`src/rtl/circle_point_gen_if.sv`:
```
// CORDIC request/response pair and point output stream for circle_point_gen.
// The generator is the master; the CORDIC unit and plot stage sit on the slave side.
interface circle_point_gen_if #(
   parameter int COORD_W = 10
);
   logic                      cordic_start;
   logic [15:0]               cordic_angle;
   logic signed [15:0]        cordic_sine;
   logic signed [15:0]        cordic_cosine;
   logic                      cordic_done;
   logic [COORD_W-1:0]        point_x;
   logic [COORD_W-1:0]        point_y;
   logic                      point_valid;
   logic                      point_ready;

   modport master (
      output cordic_start, cordic_angle, point_x, point_y, point_valid,
      input  cordic_sine, cordic_cosine, cordic_done, point_ready
   );

   modport slave (
      input  cordic_start, cordic_angle, point_x, point_y, point_valid,
      output cordic_sine, cordic_cosine, cordic_done, point_ready
   );
endinterface

```
`src/rtl/circle_point_gen.sv`:
```
// Angle sweep sequencer around a CORDIC sin/cos unit: one request per step,
// result scaled by radius, offset by centre, clamped and streamed out as points.
module circle_point_gen #(
   parameter int COORD_W  = 10,
   parameter int RADIUS_W = 8,
   parameter int TIMEOUT  = 63
) (
   input  logic                 clk,
   input  logic                 reset,
   input  logic                 go,
   input  logic [8:0]           angle_start,
   input  logic [7:0]           angle_step,
   input  logic [9:0]           num_points,
   input  logic [RADIUS_W-1:0]  radius,
   input  logic [COORD_W-1:0]   center_x,
   input  logic [COORD_W-1:0]   center_y,
   output logic                 busy,
   output logic                 sweep_done,
   output logic                 cordic_timeout,
   circle_point_gen_if.master   bus
);

   localparam logic [2:0] S_IDLE  = 3'd0;
   localparam logic [2:0] S_ISSUE = 3'd1;
   localparam logic [2:0] S_SKIP  = 3'd2;
   localparam logic [2:0] S_WAIT  = 3'd3;
   localparam logic [2:0] S_SCALE = 3'd4;
   localparam logic [2:0] S_EMIT  = 3'd5;

   localparam int PW = 16 + RADIUS_W + 1;
   localparam int SW = COORD_W + 2;
   localparam int TW = $clog2(TIMEOUT + 1);
   localparam logic signed [SW-1:0] COORD_MAX = SW'((1 << COORD_W) - 1);
   localparam logic [TW-1:0]        WAIT_LAST = TW'(TIMEOUT - 1);

   logic [2:0]                state;
   logic                      armed;
   logic [8:0]                angle_q;
   logic [7:0]                step_q;
   logic [9:0]                remain_q;
   logic [TW-1:0]             wait_cnt;
   logic [RADIUS_W-1:0]       radius_q;
   logic [COORD_W-1:0]        cx_q;
   logic [COORD_W-1:0]        cy_q;
   logic signed [15:0]        sin_p0;
   logic signed [15:0]        cos_p0;
   logic signed [PW-1:0]      prod_x_p0;
   logic signed [PW-1:0]      prod_y_p0;
   logic signed [SW-1:0]      tx_p0;
   logic signed [SW-1:0]      ty_p0;
   logic signed [SW-1:0]      sum_x_p0;
   logic signed [SW-1:0]      sum_y_p0;
   logic [9:0]                angle_sum;
   logic [8:0]                angle_next;

   function automatic logic [COORD_W-1:0] clamp_coord(input logic signed [SW-1:0] v);
      if (v < 0)
         return '0;
      else if (v > COORD_MAX)
         return '1;
      else
         return v[COORD_W-1:0];
   endfunction

   assign bus.cordic_angle = {7'd0, angle_q};

   // Advance the angle and keep it inside 0..359
   always_comb begin
      angle_sum  = {1'b0, angle_q} + {2'b00, step_q};
      angle_next = angle_q;
      if (angle_sum >= 10'd360)
         angle_next = 9'(angle_sum - 10'd360);
      else
         angle_next = angle_sum[8:0];
   end

   // Stage p0 -> output: scale the registered sin/cos by radius, floor shift, offset
   always_comb begin
      prod_x_p0 = PW'(cos_p0) * PW'($signed({1'b0, radius_q}));
      prod_y_p0 = PW'(sin_p0) * PW'($signed({1'b0, radius_q}));
      tx_p0     = SW'(prod_x_p0 >>> 14);
      ty_p0     = SW'(prod_y_p0 >>> 14);
      sum_x_p0  = $signed({2'b00, cx_q}) + tx_p0;
      sum_y_p0  = $signed({2'b00, cy_q}) - ty_p0;
   end

   always_ff @(posedge clk or posedge reset) begin
      if (reset) begin
         state            <= S_IDLE;
         armed            <= 1'b0;
         angle_q          <= '0;
         step_q           <= '0;
         remain_q         <= '0;
         wait_cnt         <= '0;
         busy             <= 1'b0;
         sweep_done       <= 1'b0;
         cordic_timeout   <= 1'b0;
         bus.cordic_start <= 1'b0;
         bus.point_x      <= '0;
         bus.point_y      <= '0;
         bus.point_valid  <= 1'b0;
      end else begin
         // armed blocks a go that lands on the first edge after reset release
         armed            <= 1'b1;
         sweep_done       <= 1'b0;
         bus.cordic_start <= 1'b0;
         case (state)
            S_IDLE: begin
               if (busy) begin
                  busy       <= 1'b0;
                  sweep_done <= 1'b1;
               end else if (go && armed) begin
                  angle_q        <= angle_start;
                  step_q         <= angle_step;
                  remain_q       <= num_points;
                  cordic_timeout <= 1'b0;
                  busy           <= 1'b1;
                  if (num_points != 10'd0) begin
                     state            <= S_ISSUE;
                     bus.cordic_start <= 1'b1;
                  end
               end
            end
            S_ISSUE: state <= S_SKIP;
            S_SKIP: begin
               wait_cnt <= '0;
               state    <= S_WAIT;
            end
            S_WAIT: begin
               if (bus.cordic_done) begin
                  state <= S_SCALE;
               end else if (wait_cnt == WAIT_LAST) begin
                  cordic_timeout <= 1'b1;
                  sweep_done     <= 1'b1;
                  busy           <= 1'b0;
                  state          <= S_IDLE;
               end else begin
                  wait_cnt <= wait_cnt + 1'b1;
               end
            end
            S_SCALE: begin
               bus.point_x     <= clamp_coord(sum_x_p0);
               bus.point_y     <= clamp_coord(sum_y_p0);
               bus.point_valid <= 1'b1;
               state           <= S_EMIT;
            end
            S_EMIT: begin
               if (bus.point_ready) begin
                  bus.point_valid <= 1'b0;
                  remain_q        <= remain_q - 10'd1;
                  angle_q         <= angle_next;
                  if (remain_q == 10'd1) begin
                     sweep_done <= 1'b1;
                     busy       <= 1'b0;
                     state      <= S_IDLE;
                  end else begin
                     bus.cordic_start <= 1'b1;
                     state            <= S_ISSUE;
                  end
               end
            end
            default: state <= S_IDLE;
         endcase
      end
   end

   // Datapath captures carry no reset; they are only consumed after being loaded
   always_ff @(posedge clk) begin
      if (state == S_IDLE && !busy && go) begin
         radius_q <= radius;
         cx_q     <= center_x;
         cy_q     <= center_y;
      end
      if (state == S_WAIT && bus.cordic_done) begin
         sin_p0 <= bus.cordic_sine;
         cos_p0 <= bus.cordic_cosine;
      end
   end

endmodule

```
`src/flat_wrapper.sv`:
```
// flat-port wrapper written by rule: the top's interface ports become plain ports
module circle_point_gen_flat 
#(
   parameter int COORD_W  = 10,
   parameter int RADIUS_W = 8,
   parameter int TIMEOUT  = 63
)
  (clk, reset, go, angle_start, angle_step, num_points, radius, center_x, center_y, busy, sweep_done, cordic_timeout, bus_cordic_start, bus_cordic_angle, bus_point_x, bus_point_y, bus_point_valid, bus_cordic_sine, bus_cordic_cosine, bus_cordic_done, bus_point_ready);
  circle_point_gen_if #(.COORD_W(COORD_W)) bus_i ();
  input  logic clk;
  input  logic reset;
  input  logic go;
  input  logic [8:0] angle_start;
  input  logic [7:0] angle_step;
  input  logic [9:0] num_points;
  input  logic [RADIUS_W-1:0] radius;
  input  logic [COORD_W-1:0] center_x;
  input  logic [COORD_W-1:0] center_y;
  output logic busy;
  output logic sweep_done;
  output logic cordic_timeout;
  output wire logic [$bits(bus_i.cordic_start)-1:0] bus_cordic_start;
  output wire logic [$bits(bus_i.cordic_angle)-1:0] bus_cordic_angle;
  output wire logic [$bits(bus_i.point_x)-1:0] bus_point_x;
  output wire logic [$bits(bus_i.point_y)-1:0] bus_point_y;
  output wire logic [$bits(bus_i.point_valid)-1:0] bus_point_valid;
  input wire logic [$bits(bus_i.cordic_sine)-1:0] bus_cordic_sine;
  input wire logic [$bits(bus_i.cordic_cosine)-1:0] bus_cordic_cosine;
  input wire logic [$bits(bus_i.cordic_done)-1:0] bus_cordic_done;
  input wire logic [$bits(bus_i.point_ready)-1:0] bus_point_ready;
  assign bus_cordic_start = bus_i.cordic_start;
  assign bus_cordic_angle = bus_i.cordic_angle;
  assign bus_point_x = bus_i.point_x;
  assign bus_point_y = bus_i.point_y;
  assign bus_point_valid = bus_i.point_valid;
  assign bus_i.cordic_sine = bus_cordic_sine;
  assign bus_i.cordic_cosine = bus_cordic_cosine;
  assign bus_i.cordic_done = bus_cordic_done;
  assign bus_i.point_ready = bus_point_ready;
  circle_point_gen #(.COORD_W(COORD_W), .RADIUS_W(RADIUS_W), .TIMEOUT(TIMEOUT)) u_core (.clk(clk), .reset(reset), .go(go), .angle_start(angle_start), .angle_step(angle_step), .num_points(num_points), .radius(radius), .center_x(center_x), .center_y(center_y), .busy(busy), .sweep_done(sweep_done), .cordic_timeout(cordic_timeout), .bus(bus_i));
endmodule
```
`config.mk`:
```
export PLATFORM = ihp-sg13g2
export DESIGN_NAME = circle_point_gen_flat
export DESIGN_NICKNAME = d
export VERILOG_FILES = /design/src/rtl/circle_point_gen_if.sv /design/src/rtl/circle_point_gen.sv /design/src/flat_wrapper.sv
export SDC_FILE = /design/constraint.sdc
export NUM_CORES = 1
export LEC_CHECK = 0
export ABC_AREA = 1
export BUFFER_PORTS_ARGS = -buffer_cell sg13g2_buf_2
export CAP_MARGIN = 20
export CORE_ASPECT_RATIO = 1.5
export CORE_MARGIN = 17
export CORE_UTILIZATION = 65
export CTS_CLUSTER_DIAMETER = 100
export CTS_CLUSTER_SIZE = 7
export DETAILED_ROUTE_END_ITERATION = 8
export PLACE_DENSITY = 0.84
export SETUP_SLACK_MARGIN = 0.02
export SLEW_MARGIN = 20
export SYNTH_ARGS = -nofsm -noshare
export SYNTH_HDL_FRONTEND = slang
export SYNTH_SLANG_ARGS = --single-unit
```
`constraint.sdc`:
```
create_clock -name clk -period 7.6 [get_ports clk]
set_input_delay 0.76 -clock clk [delete_from_list [all_inputs] [get_ports clk]]
set_output_delay 0.76 -clock clk [all_outputs]
set_load 0.005 [all_outputs]
```
After elaboration in Yosys (flattened, before gate mapping)
Cells that the tools add are included.

word-level totals
  word-level logic and storage cells = 117
  latch bits = 0
  bits of input ports = 92
  memories = 0
  register bits after elaboration = 122
  memory bits (read-only) = 0
  output and inout bits = 41
  RAM bits = 0

cells by class
  divide/modulo/power cells = 0
  multipliers = 2
  reduce and logical (&&, ||, !) cells = 19
  mux-type cells = 50
  bitwise gates (word level) = 1
  add/sub/neg operators = 6
  shifts and indexed selects = 0
  $lt $le $gt $ge = 5
  equality and inequality tests = 16

operators with widths
  cell                                                                               number
  10-bit 2-to-1 mux                                                                  7
  16-bit by 9-bit multiplier with 25-bit output                                      2
  9-bit 2-to-1 mux                                                                   4
  12-bit by 11-bit greater-than comparator with 1-bit output, second input constant  2
  12-bit by 1-bit less-than comparator with 1-bit output, second input constant      2
  1-bit 2-to-1 mux                                                                   22
  10-bit case mux with 2 select lines                                                1
  3-bit 2-to-1 mux                                                                   6
  3-bit case mux with 6 select lines                                                 1
  9-bit case mux with 2 select lines                                                 1
  5-bit AND reduction                                                                3
  11-bit by 11-bit adder with 12-bit output                                          1
  6-bit 2-to-1 mux                                                                   2
  6-bit case mux with 2 select lines                                                 1
  11-bit by 11-bit subtractor with 12-bit output                                     1
  9-bit by 8-bit adder with 10-bit output                                            1
  10-bit by 1-bit equality test with 1-bit output, second input constant             1
  10-bit by 9-bit >= comparator with 1-bit output, second input constant             1
  10-bit nonzero test                                                                1
  10-bit by 1-bit subtractor with 10-bit output, second input constant               1
  9-bit subtractor, second input constant                                            1
  2-bit by 1-bit inequality test with 1-bit output, second input constant            4
  2-bit inequality test, second input constant                                       4
  2-bit nonzero test                                                                 4
  16 further kinds                                                                   25

Logic depth before layout (Yosys ltp)
Gate-level depths: netlist of run 1.

  depth after elaboration = 5
  depth in mapped cells = 48
  mapped depth without buffers = 45

Worst setup path before layout of run 1
Ideal clock, no wire load.

  path type = register -> register
  start point = register u_core.radius_q[1]
  end point = register u_core.bus.point_x[4] (netlist name)
  cell stages (with the launch flop) = 36
  path buffers = 6
  path slack = 4471 ps
  data arrival time = 3012 ps
  library setup time = 116 ps
  required time = 7484 ps
  period minus slack after synthesis = 3129 ps
  cells stage by stage = dfrbpq_1 -> buf_16 -> buf_16 -> buf_16 -> buf_16 -> nand2_1 -> xor2_1 -> xor2_1 -> xor2_1 -> xnor2_1 -> xor2_1 -> xor2_1 -> a21o_1 -> inv_1 -> nand2_1 -> and2_1 -> nand3_1 -> nand2_2 -> nand3_1 -> nand2_2 -> nand2b_2 -> nand3_1 -> nand3_1 -> nand2_1 -> nand2_2 -> xor2_1 -> nand2_1 -> nand2_2 -> nand3_1 -> buf_4 -> nand2_2 -> nand3_1 -> buf_4 -> nand2_2 -> nand2_2 -> nand2_1

between the ends
  longest elaborated chain between the ends = 5
  elaborated cells on any way between the ends = 6
  those cells by class = 1 x add/sub; 1 x mul; 2 x order compare; 2 x mux

RTL lines
  item                                                        RTL line                 RTL
  from (decl)                                                 circle_point_gen.sv:42   logic [RADIUS_W-1:0] radius_q;
  from (signal assigned)                                      circle_point_gen.sv:170  radius_q <= radius;
  16-bit by 9-bit multiplier with 25-bit output *             circle_point_gen.sv:79   prod_x_p0 = PW'(cos_p0) * PW'($signed({1'b0, radius_q}));
  11-bit by 11-bit adder with 12-bit output *                 circle_point_gen.sv:83   sum_x_p0 = $signed({2'b00, cx_q}) + tx_p0;
  12-bit by 11-bit greater-than comparator with 1-bit output  circle_point_gen.sv:59   else if (v > COORD_MAX)
  10-bit 2-to-1 mux                                           circle_point_gen.sv:59
  10-bit 2-to-1 mux *                                         circle_point_gen.sv:57   if (v < 0)

Mark *: on every way between the ends. The rest lies on a longest branch, timed or not.
A chain may end at the register's enable or synchronous reset.

Worst setup path after layout of run 1
  start point = register u_core.radius_q[7]
  end point = register u_core.bus.point_x[1] (netlist name)

between the ends
  longest elaborated chain between the ends = 5
  elaborated cells on any way between the ends = 6
  those cells by class = 1 x add/sub; 1 x mul; 2 x order compare; 2 x mux

RTL lines
  item                                                        RTL line
  16-bit by 9-bit multiplier with 25-bit output *             circle_point_gen.sv:79
  11-bit by 11-bit adder with 12-bit output *                 circle_point_gen.sv:83
  12-bit by 11-bit greater-than comparator with 1-bit output  circle_point_gen.sv:59
  10-bit 2-to-1 mux                                           circle_point_gen.sv:59
  10-bit 2-to-1 mux *                                         circle_point_gen.sv:57

Marked as above.

==> impl.org, run 1 <==
** Global routing
- The first global-routing pass estimated 85,600 um of wire.
- Entering global routing, the biggest net connects 17 pins.
- The initial antenna violation count is 0.
- Global route total overflow :: 0
- Vias in the first global route :: between 10,000 and 15,000
- Global routing used a little under an eighth of the available tracks.

** Timing
- The count of endpoints failing hold in the final timing report is 0.
- The worst pin sits at a relative slew slack of a little over four fifths.
- The max-fanout violation count came to 1.
- Slew Limit Fails :: 0
- For the finished layout, the period the worst path requires is roughly 4.2 ns.
- Setup-failing EPs final :: 0
- Clock skew on the completed layout was measured at 0.0138 ns.
- Setup repair after global routing left no endpoint under its margin.
- Maximum clock frequency :: 237 MHz
- Share of the clock period used by the worst path after layout :: 55.4%
- Actual transition at the worst max-transition pin :: between 0.3 and 0.4 ns
- After routing, the total negative slack on setup checks comes to 0 ns.

** Yosys
- After synthesis, the share of cell area in mux cells is 2.64%.
- Combinational family with the most area after synthesis :: simple AND/OR/NAND/NOR gates
- Post-Synthesis Mean Instance Area :: ~12 um^2
- Counting every instance in the synthesized netlist gives approximately 2,400.
- Counting flops and latches in the post-synthesis netlist gives 122.
- Xor/xnor share of the synthesized area :: 21.2%
- Share of synthesized cell area in and, or, nand and nor gates :: about a third
- Summing the areas of all compound-gate instances in the mapped netlist gives between 10% and 20% of the synthesized area.
- Synthesis instantiated 37 different standard cells from the library.
- Share of the yosys chip area belonging to registers :: between 20% and 30%
- Synthesized cell area :: around 29,000 um^2
- Number of warnings issued by yosys :: 1

** Hold path
- Worst min-delay path category :: reg2reg

** Critical path
- For this design, the slowest cell found on the critical path is sg13g2_dfrbpq_1.
- Startpoint types :: flip-flop
- Type of the worst setup path :: reg2reg
- Of all nets on the critical path, the largest fanout is 8.
- Kind of end point of the critical path :: flip-flop
- Most common cell type on the critical path :: sg13g2_nand2_2
- For the worst setup path, the data required time is just under 8 ns.
- On the worst path, the slowest cell contributes a delay of between 0.2 and 0.3 ns.
- Arrival time reported for the critical path endpoint :: 4.47 ns

** Finish
- Leading cell type in the layout, fill and taps excluded :: sg13g2_nand2_1
- Growth of design area from synthesis to finish :: 6.54%
- The number of antenna diodes in the final layout is 0.
- Most frequent cells in the layout :: sg13g2_nand2_1, sg13g2_xnor2_1, sg13g2_inv_1
- Area taken by flip-flops and latches :: approximately 6000 um^2
- Area of the multi-input gates :: slightly below 20,000 um^2
- Fraction of final layout cells sized beyond drive strength 1 :: a little under an eighth
- Net count of the finished layout :: around 2,800
- Final-layout fill cell count :: between 2,000 and 2,500

** Flow run
- Across the run, the number of max-cap violations was 0.

** CTS
- Hold buffer count at CTS :: 0
- The tree built by TritonCTS fans out to around 120 sinks.
- The H-tree was split into 5 levels.
- TritonCTS Buffers :: 49
- Max clock buf depth :: 3
- CTS tree :: done
- After clock tree synthesis, the clock-pin slew on the worst setup and hold paths is around 0.03 ns.
- Setup repair bufs after CTS :: 0
- The root buffer cell chosen for the clock tree is sg13g2_buf_8.
- The clock reaches the later pin of the worst-skew pair after between 0.3 and 0.4 ns.
- In this run, post-CTS repair resized a total of 0 instances.

** Run status
- The flow ran to the end, but the final reports show violations.
- Violations in the final reports :: max-fanout violations

** Place
- Routability-driven placement congestion ratio :: between 0.5 and 0.6
- Total half-perimeter wirelength after legalization and detailed placement :: between 40,000 and 50,000 um
- # port buffers :: 125

** Route
- Vias post-DR :: between 15,000 and 20,000
- For this block, the initial DRC count from the detailed router was ~1,200.
- Dividing the detail-routed wire length by the instance count gives 19.7 um.
- Pre-Repair DR Iteration Count :: 5
- In the routed layout, each cell is associated on average with a via count of approximately 5.7.
- Drt total wl :: between 50,000 and 60,000 um
- After detailed routing, the number of remaining DRC violations is 0.
- Final ANT Viol Nets :: 0

** Floorplanning
- The die is 292 um tall.
- Core Area :: around 43,000 um^2
- Num tapcells :: 0
- Number of placement rows :: 67
- Die Outline Area :: 60,200 um^2
- For this configuration, the core starts out at a cell density of approximately 67%.
- Floorplan die width :: roughly 200 um
- In this run the count of I/O pins placed on the die edge is about 130.
-- cell type report --
cell class                 count  area share, %
clock buffer                  49           4.89
clock inverter                 6          0.106
inverter                     273           4.90
multi-input combinational   1934           63.1
sequential                   122           19.4
tie                           68           1.61
timing repair buffer         223           6.00
-- worst max-delay path: cells and delay by family (launching register included) --
family          cells  cell delay, ns
flops               1            0.28
xor+xnor            6            1.00
compound gates      1            0.17
buf+inv             4            0.76
simple gates       21            1.90
-- synthesized netlist by cell type --
| cell | n | share of area [%] |
|---|---|---|
| sg13g2_buf_8 | 29 | 2.4 |
| sg13g2_nor2b_2 | 2 | 0.088 |
| sg13g2_xnor2_1 | 278 | 14 |
| sg13g2_and3_1 | 3 | 0.13 |
| sg13g2_buf_2 | 11 | 0.35 |
| sg13g2_tielo | 1 | 0.025 |
| sg13g2_mux2_1 | 42 | 2.6 |
| sg13g2_and2_1 | 44 | 1.4 |
| sg13g2_a21o_1 | 41 | 1.8 |
| sg13g2_a21oi_2 | 2 | 0.10 |
| sg13g2_buf_4 | 11 | 0.55 |
| sg13g2_nor2_1 | 212 | 5.3 |
| sg13g2_inv_1 | 263 | 5.0 |
| sg13g2_dfrbpq_1 | 122 | 21 |
| sg13g2_nand3_1 | 84 | 2.6 |
| sg13g2_tiehi | 1 | 0.025 |
| sg13g2_nand3b_1 | 3 | 0.13 |
| sg13g2_or2_2 | 1 | 0.038 |
| sg13g2_nand2_2 | 117 | 4.4 |
| sg13g2_nor3_1 | 17 | 0.53 |
| sg13g2_inv_2 | 9 | 0.23 |
| sg13g2_xor2_1 | 144 | 7.2 |
| sg13g2_buf_16 | 16 | 2.5 |
| sg13g2_nor4_1 | 5 | 0.19 |
| sg13g2_nor2_2 | 6 | 0.23 |
| sg13g2_nand2b_2 | 3 | 0.15 |
| sg13g2_inv_4 | 1 | 0.038 |
| sg13g2_o21ai_1 | 114 | 3.6 |
| sg13g2_nand2b_1 | 69 | 2.2 |
| sg13g2_nor3_2 | 1 | 0.057 |
| sg13g2_a21oi_1 | 142 | 4.5 |
| sg13g2_nand2_1 | 521 | 13 |
| sg13g2_nand4_1 | 5 | 0.19 |
| sg13g2_nor2b_1 | 48 | 1.5 |
| sg13g2_buf_1 | 42 | 1.1 |
| sg13g2_or2_1 | 8 | 0.25 |
| sg13g2_a22oi_1 | 22 | 0.83 |
-- final timing paths --
kind | start | to | slack (ns) | cells past startpoint
setup / recovery | u_core.radius_q[7]$_DFFE_PP_ | u_core.bus.point_x[1]$_DFFE_PP0P_ | 3.39 | 32
hold / removal | u_core.bus.point_y[0]$_DFFE_PP0P_ | u_core.bus.point_y[0]$_DFFE_PP0P_ | 0.29 | 2
setup reg to reg | u_core.radius_q[7]$_DFFE_PP_ | u_core.bus.point_x[1]$_DFFE_PP0P_ | 3.39 | 32
hold reg to reg | u_core.bus.point_y[0]$_DFFE_PP0P_ | u_core.bus.point_y[0]$_DFFE_PP0P_ | 0.29 | 2
max in group asynchronous | reset | u_core.angle_q[7]$_DFFE_PP0P_ | 6.12 | 5
min in group asynchronous | reset | u_core.bus.cordic_start$_DFF_PP0_ | 0.76 | 2
-- through the flow --
step	instances	hold WS, ns	worst slack [ns]	utilization (%)	area [um^2]
final	2675	0.290	3.39	70.9	30700
after global routing	2675	0.314	3.00	70.9	30700
after CTS	2675	0.291	3.44	70.9	30700
after detailed placement	2620	0.282	3.50	67.3	29200
after global placement	2620	0.284	3.70	67.3	29200
after floorplan	2506	0.275	4.47	-	29300
-- cells by family (layout without fill, tap and decap cells) --
| group | Yosys count | count (layout) |
|---|---|---|
| buffers and inverters | 382 | 551 |
| other | 2 | 68 |
| DFF | 122 | 122 |
| xor gates and xnor gates | 422 | 422 |
| AOI/OAI and AO/OA | 321 | 321 |
| muxes | 42 | 42 |
| and+or+nand+nor | 1149 | 1149 |
-- registers in the layout, summed over array words and instances, names as in the netlist, 3 cells and up --
register / cells
u_core.angle_q: 9
u_core.bus.point_x: 10
u_core.bus.point_y: 10
u_core.cos_p0: 16
u_core.cx_q: 10
u_core.cy_q: 10
u_core.radius_q: 8
u_core.remain_q: 10
u_core.sin_p0: 16
u_core.state: 3
u_core.step_q: 8
u_core.wait_cnt: 6
-- routing by layer --
layer   vias to the layer above  routed length (um)  track usage [%]
Metal5                        -                   0                0
Metal4                        0                3880            0.487
Metal3                      631               18300             14.6
Metal2                     6493               30600             33.6
Metal1                     8039                   -                -
Power of run 1 is not shown: default switching activity piles up to over one toggle a cycle in this logic, so the estimate is an artifact.
==> inputs of run 2 (changes only) <==
Settings changed: ABC_AREA 1 to 0, CORE_UTILIZATION 65 to 64, PLACE_DENSITY 0.84 to 0.83.
Clock period 7.6 ns to 4.1 ns, I/O delays scaled along.
==> run 2 against run 1 <==
The run ends with max-fanout violations, negative setup slack unresolved. Count of clock-buffer cells in the layout unchanged. Global-route usage increased by 2.7 points. Core utilization increased by 6.5 points. Cell count increased by 23%. Clock skew about the same. Via count increased by 40%. Highest routed layer is now Metal5.
==> impl.org, run 2 <==
** Critical path
- The critical path ends at u_core.bus.point_y[5]$_DFFE_PP0P_.
- Worst reg2reg path startpoint :: u_core.radius_q[0]$_DFFE_PP_
- Reg-to-reg critical path endpoint :: u_core.bus.point_y[5]$_DFFE_PP0P_
- STA puts the critical path data arrival time at roughly 4.7 ns.
- For the worst setup path, the data required time is around 4.4 ns.
- In this design, the stage delay of the slowest critical-path cell is ~0.22 ns.
- The most critical setup path has its startpoint at u_core.radius_q[0]$_DFFE_PP_.
- Type of the worst setup path :: reg2reg
- Most common cell type on the critical path :: sg13g2_o21ai_1
- Slowest library cell on the worst path :: sg13g2_dfrbpq_2
- Startpoint types :: flip-flop
- Along the worst path, the maximum fanout reaches 8.
- For flop-to-flop paths, the worst setup slack is -0.39 ns.
- Cell depth of the worst flop-to-flop path :: 32
- Kind of end point of the critical path :: flip-flop

** Timing
- Adding up every negative setup slack in the final design gives -6.48 ns.
- Slew Limit Fails :: 0
- PnR worst setup slack :: -0.389 ns
- In the finished design, the share of the clock period the worst path needs comes to 109%.
- Setup violations remaining at the end of the flow were counted as 20.
- Unrepaired setup endpoints after global routing :: yes
- At the pin with the least slew margin, the transition time is roughly 0.42 ns.
- Hold Vio Cnt, Final :: 0
- Clock skew on the completed layout was measured at 0.0134 ns.
- The routed design could run at a clock period as short as ~4.5 ns.
- Maximum clock frequency :: about 220 MHz
- Final Hold Slack :: about 0.2 ns
- The worst pin sits at a relative slew slack of 83.1%.
- The max-fanout violation count was 1.

** Place
- Routability-driven placement congestion ratio :: 0.533
- Total half-perimeter wirelength after legalization and detailed placement :: around 56,000 um
- Prior to clock tree synthesis, the placed netlist has a worst setup slack of -0.193 ns.
- Port buffering added between 100 and 150 buffers.

** Yosys
- For this run, the number of Yosys warnings is 1.
- The netlist uses 41 different library cells.
- Cell count after synthesis :: about 2,700
- Share of the yosys chip area belonging to registers :: a little under a fifth
- Top_reg_cell synth :: sg13g2_dfrbpq_1
- By count the netlist is led by sg13g2_nand2_1, sg13g2_o21ai_1, sg13g2_xnor2_1.
- Post-Synthesis Mean Instance Area :: about 12 um^2
- In the post-synthesis netlist, the biggest area contributors are sg13g2_dfrbpq_1, sg13g2_xnor2_1, sg13g2_nand2_1.
- The top cell type by area accounts for 18.7% of the synthesized area.
- Synthesized cell area :: about 32,000 um^2
- Summed over all instances, the cell type with the most area after synthesis is sg13g2_dfrbpq_1.
- Most common cell in the netlist :: sg13g2_nand2_1
- After synthesis the netlist holds a flip-flop and latch count of 122.

** CTS
- TritonCTS Buffers :: 49
- Skew-Pair Late Insertion Delay :: 0.38 ns
- Hold buffer count at CTS :: 0
- Buffer type at the clock tree root :: sg13g2_buf_8
- Number of H-tree levels :: 5
- CTS tree :: done
- Clock-pin slew was measured on the worst setup and hold paths at approximately 0.03 ns.
- The longest clock path from root to sink contains 3 buffers.
- Clock Sinks :: ~120

** Route
- In this run the remaining antenna-violating nets after routing total 0.
- After detailed routing, the number of remaining DRC violations is 0.
- Vias post-DR :: approximately 21,000
- Dividing the detail-routed wire length by the instance count gives 23.3 um.
- After detailed routing, the total wire length is approximately 77,000 um.
- Average vias per placed instance :: 6.44
- The detailed router finished its first iteration with ~1,900 violations.
- Before antenna repair, the detailed router went through 5 iterations.

** Finish
- Leaving out fill and tap cells, the most frequent cell in the layout is sg13g2_buf_1.
- The final layout contains 3,371 nets.
- 0 antenna diodes ended up in the layout.
- Growth of design area from synthesis to finish :: 18.0%
- Most frequent cells in the layout :: sg13g2_buf_1, sg13g2_nand2_1, sg13g2_o21ai_1
- Fraction of final layout cells sized beyond drive strength 1 :: 11.8%
- Largest registers in the final layout :: u_core.cos_p0 (16), u_core.sin_p0 (16)

** Global routing
- Largest net degree at the start of global routing :: 17
- The via count of the first global-routing pass was around 18,000.
- Global-route wire length before repair :: 117,000 um
- Global route total overflow :: 0
- In the global route stage, overall resource usage came out at between 10% and 20%.
- The initial antenna violation count came to 0.

** Run status
- The run finished, with violations left.
- Violations in the final reports :: max-fanout violations, negative setup slack

** Floorplanning
- The initial utilization of the core area, before any placement, comes to roughly two thirds.
- After floorplanning, the core was sized to cover slightly below 50,000 um^2.
- In this run the core area contains between 70 and 80 standard-cell rows.
- The die is ~220 um wide.
- Die Outline Area :: 66,700 um^2
- The floorplan step set the die height to between 300 and 400 um.
- During tapcell insertion the tool placed 0 well taps.
- IO Count :: approximately 130

** Hold path
- The tightest min-delay check is of the in2reg type.

** Flow run
- Across the run, the number of max-cap violations was 0.
## run 2: critical path, delay by kind of cell, from the launching register on
family,cells,cell delay [ns]
simple gates,9,1.06
compound gates,14,1.87
xor+xnor,2,0.42
mux,1,0.16
buf+inv,6,0.63
flops,1,0.22
## run 2: how the worst min path moves through the flow
stage / end / slack, ns / cells past startpoint / startpoint
floorplan: u_core.bus.point_x[0]$_DFFE_PP0P_ / 0.27 / 2 / u_core.bus.point_x[0]$_DFFE_PP0P_
global placement: u_core.bus.point_x[6]$_DFFE_PP0P_ / 0.27 / 2 / u_core.bus.point_x[6]$_DFFE_PP0P_
detailed placement: u_core.bus.point_x[6]$_DFFE_PP0P_ / 0.28 / 2 / u_core.bus.point_x[6]$_DFFE_PP0P_
CTS: u_core.cos_p0[15]$_DFFE_PP_ / 0.15 / 3 / bus_cordic_cosine[15]
global route: u_core.cy_q[6]$_DFFE_PP_ / 0.15 / 3 / center_y[6]
finish: u_core.cx_q[0]$_DFFE_PP_ / 0.19 / 3 / center_x[0]
## run 2: layer usage
| layer | track usage, % | wire (um) |
|---|---|---|
| Metal2 | 40.8 | 40000 |
| Metal3 | 17.5 | 26300 |
| Metal5 | 0 | 135 |
| Metal4 | 2.26 | 10200 |
## run 2: cell families after synthesis
kind of cell    Yosys count  synth area share, %
other cells               2               0.0453
compound gates          677                 21.0
xor+xnor                391                 17.7
simple gates           1086                 28.3
mux                      61                 3.46
buf+inv                 359                 10.8
flops                   122                 18.7
## run 2: area by class of cell
type                       count  area [um^2]
clock buffer                  49         1500
inverter                      87          481
multi-input combinational   2215        22900
sequential                   122         6000
fill                        2161        11000
clock inverter                 6         32.7
timing repair buffer         736         6380
tie                           68          494
## run 2: timing repair
item / 4_1_cts / 5_1_grt
setup buffers: 123 / 64
resized for setup: 91 / 93
endpoints found under the setup margin: 19 / 20
endpoints found under the hold margin: 0 / 0
pin swaps: 107 / 137
## run 2: metrics by stage
stage / util, % / cell area [um^2] / cells
after floorplan: - / 32500 / 2764
after global placement: 69.8 / 34100 / 3058
after detailed placement: 69.9 / 34100 / 3060
after CTS: 75.7 / 37000 / 3237
after global routing: 77.4 / 37800 / 3283
final: 77.4 / 37800 / 3283
Power of run 2 is left out for the same reason.
